### src/rtl/mod_reduce_257.sv
// Word-serial reducer: subtracts the modulus one word per cycle, up to MAX_PASS times.
// Optional MOD_REDUCE_BYPASS_EN adds in_bypass to pass the sum straight through.
module mod_reduce_257 #(
    parameter int WIDTH    = 256,
    parameter int WORD     = 64,
    parameter int MAX_PASS = 2
) (
    input  logic             clk,
    input  logic             rst_n,
    input  logic             in_valid,
    output logic             in_ready,
    input  logic [WIDTH:0]   in_sum,
    input  logic [WIDTH-1:0] in_mod,
`ifdef MOD_REDUCE_BYPASS_EN
    input  logic             in_bypass,
`endif
    output logic             out_valid,
    input  logic             out_ready,
    output logic [WIDTH-1:0] out_res,
    output logic             out_ovf
);

    localparam int NW = WIDTH / WORD;
    localparam int KW = (NW > 1) ? $clog2(NW) : 1;
    localparam int CW = $clog2(MAX_PASS + 1);
    localparam logic [KW-1:0] KLAST = KW'(NW - 1);
    localparam logic [CW-1:0] CMAX  = CW'(MAX_PASS);

    localparam logic [1:0] S_IDLE = 2'd0;
    localparam logic [1:0] S_RUN  = 2'd1;
    localparam logic [1:0] S_DONE = 2'd2;

    logic [1:0]       state;
    logic [WIDTH:0]   x;
    logic [WIDTH-1:0] m;
    logic [WIDTH-1:0] d;
    logic [KW-1:0]    k;
    logic             borrow;
    logic [CW-1:0]    sub_cnt;

    logic [WORD-1:0]  xw;
    logic [WORD-1:0]  mw;
    logic [WORD:0]    wd;
    logic [WIDTH-1:0] d_next;
    logic             bfin;
    logic             last;
    logic             ge;
    logic             bypass;

`ifdef MOD_REDUCE_BYPASS_EN
    assign bypass = in_bypass;
`else
    assign bypass = 1'b0;
`endif

    assign in_ready  = (state == S_IDLE);
    assign out_valid = (state == S_DONE);

    // One word of the running subtraction; the top bit of wd is the borrow out.
    always_comb begin
        xw     = x[k*WORD +: WORD];
        mw     = m[k*WORD +: WORD];
        wd     = {1'b0, xw} - {1'b0, mw} - {{WORD{1'b0}}, borrow};
        d_next = d;
        d_next[k*WORD +: WORD] = wd[WORD-1:0];
        bfin   = wd[WORD];
        last   = (k == KLAST);
        ge     = x[WIDTH] | ~bfin;
    end

    always_ff @(posedge clk or negedge rst_n) begin
        if (!rst_n) begin
            state   <= S_IDLE;
            x       <= '0;
            m       <= '0;
            d       <= '0;
            k       <= '0;
            borrow  <= 1'b0;
            sub_cnt <= '0;
            out_res <= '0;
            out_ovf <= 1'b0;
        end else begin
            unique case (1'b1)
                (state == S_IDLE): begin
                    if (in_valid) begin
                        x       <= in_sum;
                        m       <= in_mod;
                        k       <= '0;
                        borrow  <= 1'b0;
                        sub_cnt <= '0;
                        if (bypass) begin
                            state   <= S_DONE;
                            out_res <= in_sum[WIDTH-1:0];
                            out_ovf <= in_sum[WIDTH];
                        end else begin
                            state <= S_RUN;
                        end
                    end
                end
                (state == S_RUN): begin
                    d <= d_next;
                    if (!last) begin
                        k      <= k + 1'b1;
                        borrow <= bfin;
                    end else begin
                        k      <= '0;
                        borrow <= 1'b0;
                        if (!ge) begin
                            state   <= S_DONE;
                            out_res <= x[WIDTH-1:0];
                            out_ovf <= 1'b0;
                        end else if (sub_cnt < CMAX) begin
                            // top bit of X minus final borrow is a 1-bit XOR
                            x       <= {x[WIDTH] ^ bfin, d_next};
                            sub_cnt <= sub_cnt + 1'b1;
                        end else begin
                            state   <= S_DONE;
                            out_res <= x[WIDTH-1:0];
                            out_ovf <= 1'b1;
                        end
                    end
                end
                (state == S_DONE): begin
                    if (out_ready) state <= S_IDLE;
                end
                default: state <= S_IDLE;
            endcase
        end
    end

endmodule

### config.mk
export PLATFORM = asap7
export DESIGN_NAME = mod_reduce_257
export DESIGN_NICKNAME = d
export VERILOG_FILES = /design/src/rtl/mod_reduce_257.sv
export SDC_FILE = /design/constraint.sdc
export NUM_CORES = 2
export LEC_CHECK = 0
export BUFFER_PORTS_ARGS = -buffer_cell BUFx2_ASAP7_75t_R
export CAP_MARGIN = 20
export CORE_MARGIN = 2.5
export CORE_UTILIZATION = 45
export CORNER = BC
export CTS_BUF_LIST = BUFx4_ASAP7_75t_R BUFx8_ASAP7_75t_R
export CTS_CLUSTER_DIAMETER = 10
export DETAILED_ROUTE_END_ITERATION = 8
export PLACE_DENSITY = 0.63
export SYNTH_ARGS = -nofsm -noshare
export SYNTH_HDL_FRONTEND = slang
export SYNTH_SLANG_ARGS = --single-unit
### constraint.sdc
# times in ps, capacitances in fF
create_clock -name clk -period 800 [get_ports clk]
set_input_delay 160 -clock clk [delete_from_list [all_inputs] [get_ports clk]]
set_output_delay 160 -clock clk [all_outputs]
set_load 3 [all_outputs]
==> results by group <==
Worst hold path
  • Hold Crit Class: flip-flop to flip-flop
  • Worst hold stages: 1

Routing
  • Via count: 72,836
  • Residual DRC: 0
  • M4 wire length: 4290 microns
  • WL per Instance: 3.83 microns
  • Via density: 8.58
  • Overall routed net length: 32,500 microns
  • Final ANT Viol Nets: 0
  • Iteration-0 DRC Markers: 2,001
  • M3 wire length: 15,800 microns
  • 1st-pass router iterations: 4
  • WL M2: 10,300 microns

Yosys
  • Top-area cell type share of the netlist area: 41.2%
  • Ranking of synthesized cells by area: DFFASRHQNx1, AO21x1, AO211x2
  • Sequential area share after synthesis: 41.2%
  • Cell Area, Synth: 948 sq um
  • Post-synthesis compound-gate area fraction: 32.5%
  • Synthesized area per cell: 0.147 sq um
  • Simple-gate share of the synthesized area: 17.4%
  • Largest family of logic cells by synthesized area: compound AO/OA/AOI/OAI gates
  • Yosys cell types: 50
  • Area leader, netlist: DFFASRHQNx1
  • Async SR Flop Fraction: 100%
  • Yosys reg bits: 1,031
  • Post-synthesis cell count: 6,451
  • Adder-cell share of the synthesized area: 0.0708%
  • Top_reg_cell synth: DFFASRHQNx1
  • Yosys warns: 1
  • Xor-xnor portion of the synthesized cell area: 2.15%

Clock tree
  • Max clock buf depth: 3
  • Post-CTS sizing: 0
  • CTS Buf Count: 131
  • CTS H-tree depth: 4
  • CTS tree: done
  • Worst-path clk slew: 12 ps
  • Clock root cell: BUFx8
  • Clk sink count: 1,031
  • Hold Buf Count CTS: 0
  • # Post-CTS Setup Buffers: 0
  • Clk Latency, worst-skew pair: 89 ps

Timing
  • Final WS setup: -20.1 ps
  • Rel. slew slack: -13.3%
  • Slew @ Worst Pin: 363 ps
  • Fin. Hold Viols: 0
  • Slew Limit Fails: 91
  • RSZ-0062 raised after global routing: no
  • Fin crit period: 820 ps
  • Max Fclk: 1220 MHz
  • Final period util: 103%
  • Final setup viols: 74
  • Fin Clk Skew: 9.81 ps

Layout
  • Final Cell Area: 1070 sq um
  • Final net count: 8,505
  • Synth-to-layout area growth: 12.4%
  • Final core utilization: 51.0%
  • # fillers: 11,026
  • Proportion of layout cells with a drive suffix above 1: 34.5%
  • ANT cells: 0

Critical path
  • CP max stage cell: DFFASRHQNx1
  • Worst-path cell chain: BUFx6f -> BUFx16f -> AND2x2 -> AO211x2 -> OA211x2 -> OR2x2 -> OR3x1 -> AO21x1 -> OR2x2 -> OR3x1 -> OR3x1 -> AND3x1 -> AO21x2 -> AO21x2 -> BUFx24 -> NAND2x1 -> OA21x2
  • CP Capture Type: flip-flop
  • Worst path max stage delay: 67 ps
  • CP startpoint kind: flip-flop
  • Worst EP arrival: 887 ps
  • Type of the worst setup path: flip-flop to flip-flop
  • R2R Setup Slk: -20 ps
  • R2r worst-path depth: 17
  • Crit Path Max Fanout: 82
  • WP data required: 867 ps
  • Cell mode on critical path: OR3x1

Die
  • Die footprint: 2590 sq um
  • Ports: 776
  • Initial Util: 45.3%
  • FP Rows: 169
  • Die height: 50.9 microns
  • CORE AREA: 2090 sq um
  • Die Width: 50.9 microns

Place
  • GP Congestion: 0.640
  • Port bufs: 775
  • Post-DP Area: 1030 sq um
  • HPWL after DPL: 24,600 microns
  • Post-placement setup slack: 128 ps

GRT
  • Congestion Overflow GR: 0
  • Number of global-route vias before repair: 62,281
  • First-pass GRT wire length: 44,500 microns
  • GRT Util Overall: 14.4%
  • Largest net degree at the start of global routing: 150

Status
  • Status: complete, but fails checks
  • Failing checks: max-slew violations, negative setup slack

Job
  • Maxcap violations: 0
metal layers:
metal	up-vias	global-route usage (%)	part of all wire, %
M7	-	0	0
M6	0	0	0
M5	4	6.08	6.7
M4	883	5.61	13
M3	5606	29.2	48
M2	41670	29.8	32
M1	24673	-	-
registers in the layout, summed over array words and instances (netlist names), 2 cells and up:
register,count
x,257
m,256
out_res,256
d,254
k,2
state,2
sub_cnt,2
final cells by class:
class | instances | area [sq um] | share of cell area [%]
Tap cell | 423 | 12.3 | 1.16
Multi-Input combinational cell | 4473 | 495 | 46.5
Inverter | 447 | 19.8 | 1.85
Clock buffer | 195 | 31.5 | 2.95
Clock inverter | 21 | 2.20 | 0.207
Timing Repair Buffer | 871 | 68.8 | 6.46
Tie cell | 1031 | 45.1 | 4.23
Sequential cell | 1031 | 391 | 36.7
critical path, delay by kind of cell (launching register included):
kind,cells,cell delay (ps)
AO/OA/AOI/OAI,6,196
buffers and inverters,3,113
flip-flops,1,67
AND/OR/NAND/NOR,8,223
Yosys cell counts, types with 77 or more instances:
| library cell | n |
|---|---|
| AO21x1 | 678 |
| DFFASRHQNx1 | 1031 |
| OA21x2 | 458 |
| AND3x1 | 287 |
| INVx1 | 445 |
| XNOR2x2 | 111 |
| OR3x1 | 77 |
| NAND2x1 | 626 |
| AOI21x1 | 355 |
| AND2x2 | 301 |
| AOI211x1 | 146 |
| AO211x2 | 252 |
| OR2x2 | 92 |
| OA211x2 | 362 |
| NOR2x1 | 373 |
| BUFx2 | 366 |
layout by cell type, fill, tap and decap left out, drive strengths merged, types with 3 or more instances in the layout:
| cell type | Yosys | final |
|---|---|---|
| BUF | 499 | 1066 |
| DFFASRHQN | 1031 | 1031 |
| TIEHI | 1 | 1031 |
| AO21 | 679 | 679 |
| NAND2 | 627 | 627 |
| INV | 447 | 466 |
| OA21 | 458 | 458 |
| NOR2 | 373 | 373 |
| OA211 | 362 | 362 |
| AOI21 | 355 | 355 |
| AND2 | 303 | 303 |
| AND3 | 287 | 287 |
| AO211 | 252 | 252 |
| AOI211 | 146 | 146 |
| XNOR2 | 112 | 112 |
| OR2 | 92 | 92 |
| OR3 | 77 | 77 |
| OAI21 | 50 | 50 |
| OR5 | 37 | 37 |
| OR4 | 36 | 36 |
| AOI22 | 28 | 28 |
| AO222 | 28 | 28 |
| OA22 | 27 | 27 |
| AO22 | 22 | 22 |
| AO221 | 22 | 22 |
| XOR2 | 15 | 15 |
| OA222 | 13 | 13 |
| AND4 | 12 | 12 |
| OAI22 | 12 | 12 |
| AO32 | 12 | 12 |
| NOR3 | 7 | 7 |
| OA221 | 6 | 6 |
| AND5 | 6 | 6 |
| OA31 | 5 | 5 |
| AOI221 | 3 | 3 |
per-stage QoR:
stage / setup TNS (ps) / std cells / hold WS, ps
2_1_floorplan: 0 / 7481 / 37.0
3_3_place_gp: 0 / 8274 / 37.8
3_5_place_dp: 0 / 8274 / 38.1
4_1_cts: 0 / 8490 / 38.4
5_1_grt: 0 / 8492 / 39.2
6_report: -654 / 8492 / 38.4
final timing paths:
| kind | start | end |
|---|---|---|
| worst max-delay path | k[0]$_DFFE_PN0P_ | x[48]$_DFFE_PN0P_ |
| worst min-delay path | d[59]$_DFFE_PN0P_ | d[59]$_DFFE_PN0P_ |
| worst max register to register | k[0]$_DFFE_PN0P_ | x[48]$_DFFE_PN0P_ |
| worst min register to register | d[59]$_DFFE_PN0P_ | d[59]$_DFFE_PN0P_ |
| max in group asynchronous | rst_n | m[3]$_DFFE_PN0P_ |
| min in group asynchronous | rst_n | out_res[167]$_DFFE_PN0P_ |
logic make-up (layout without fill, tap and decap cells):
| family | after synthesis | after routing |
|---|---|---|
| compound gates | 2483 | 2483 |
| xor+xnor | 127 | 127 |
| fa+ha+maj | 4 | 4 |
| buf+inv | 946 | 1534 |
| flops | 1031 | 1031 |
| other cells | 1 | 1031 |
| simple gates | 1859 | 1859 |
Power is not shown: default switching activity piles up to over one toggle a cycle in this logic, so the estimate is an artifact.
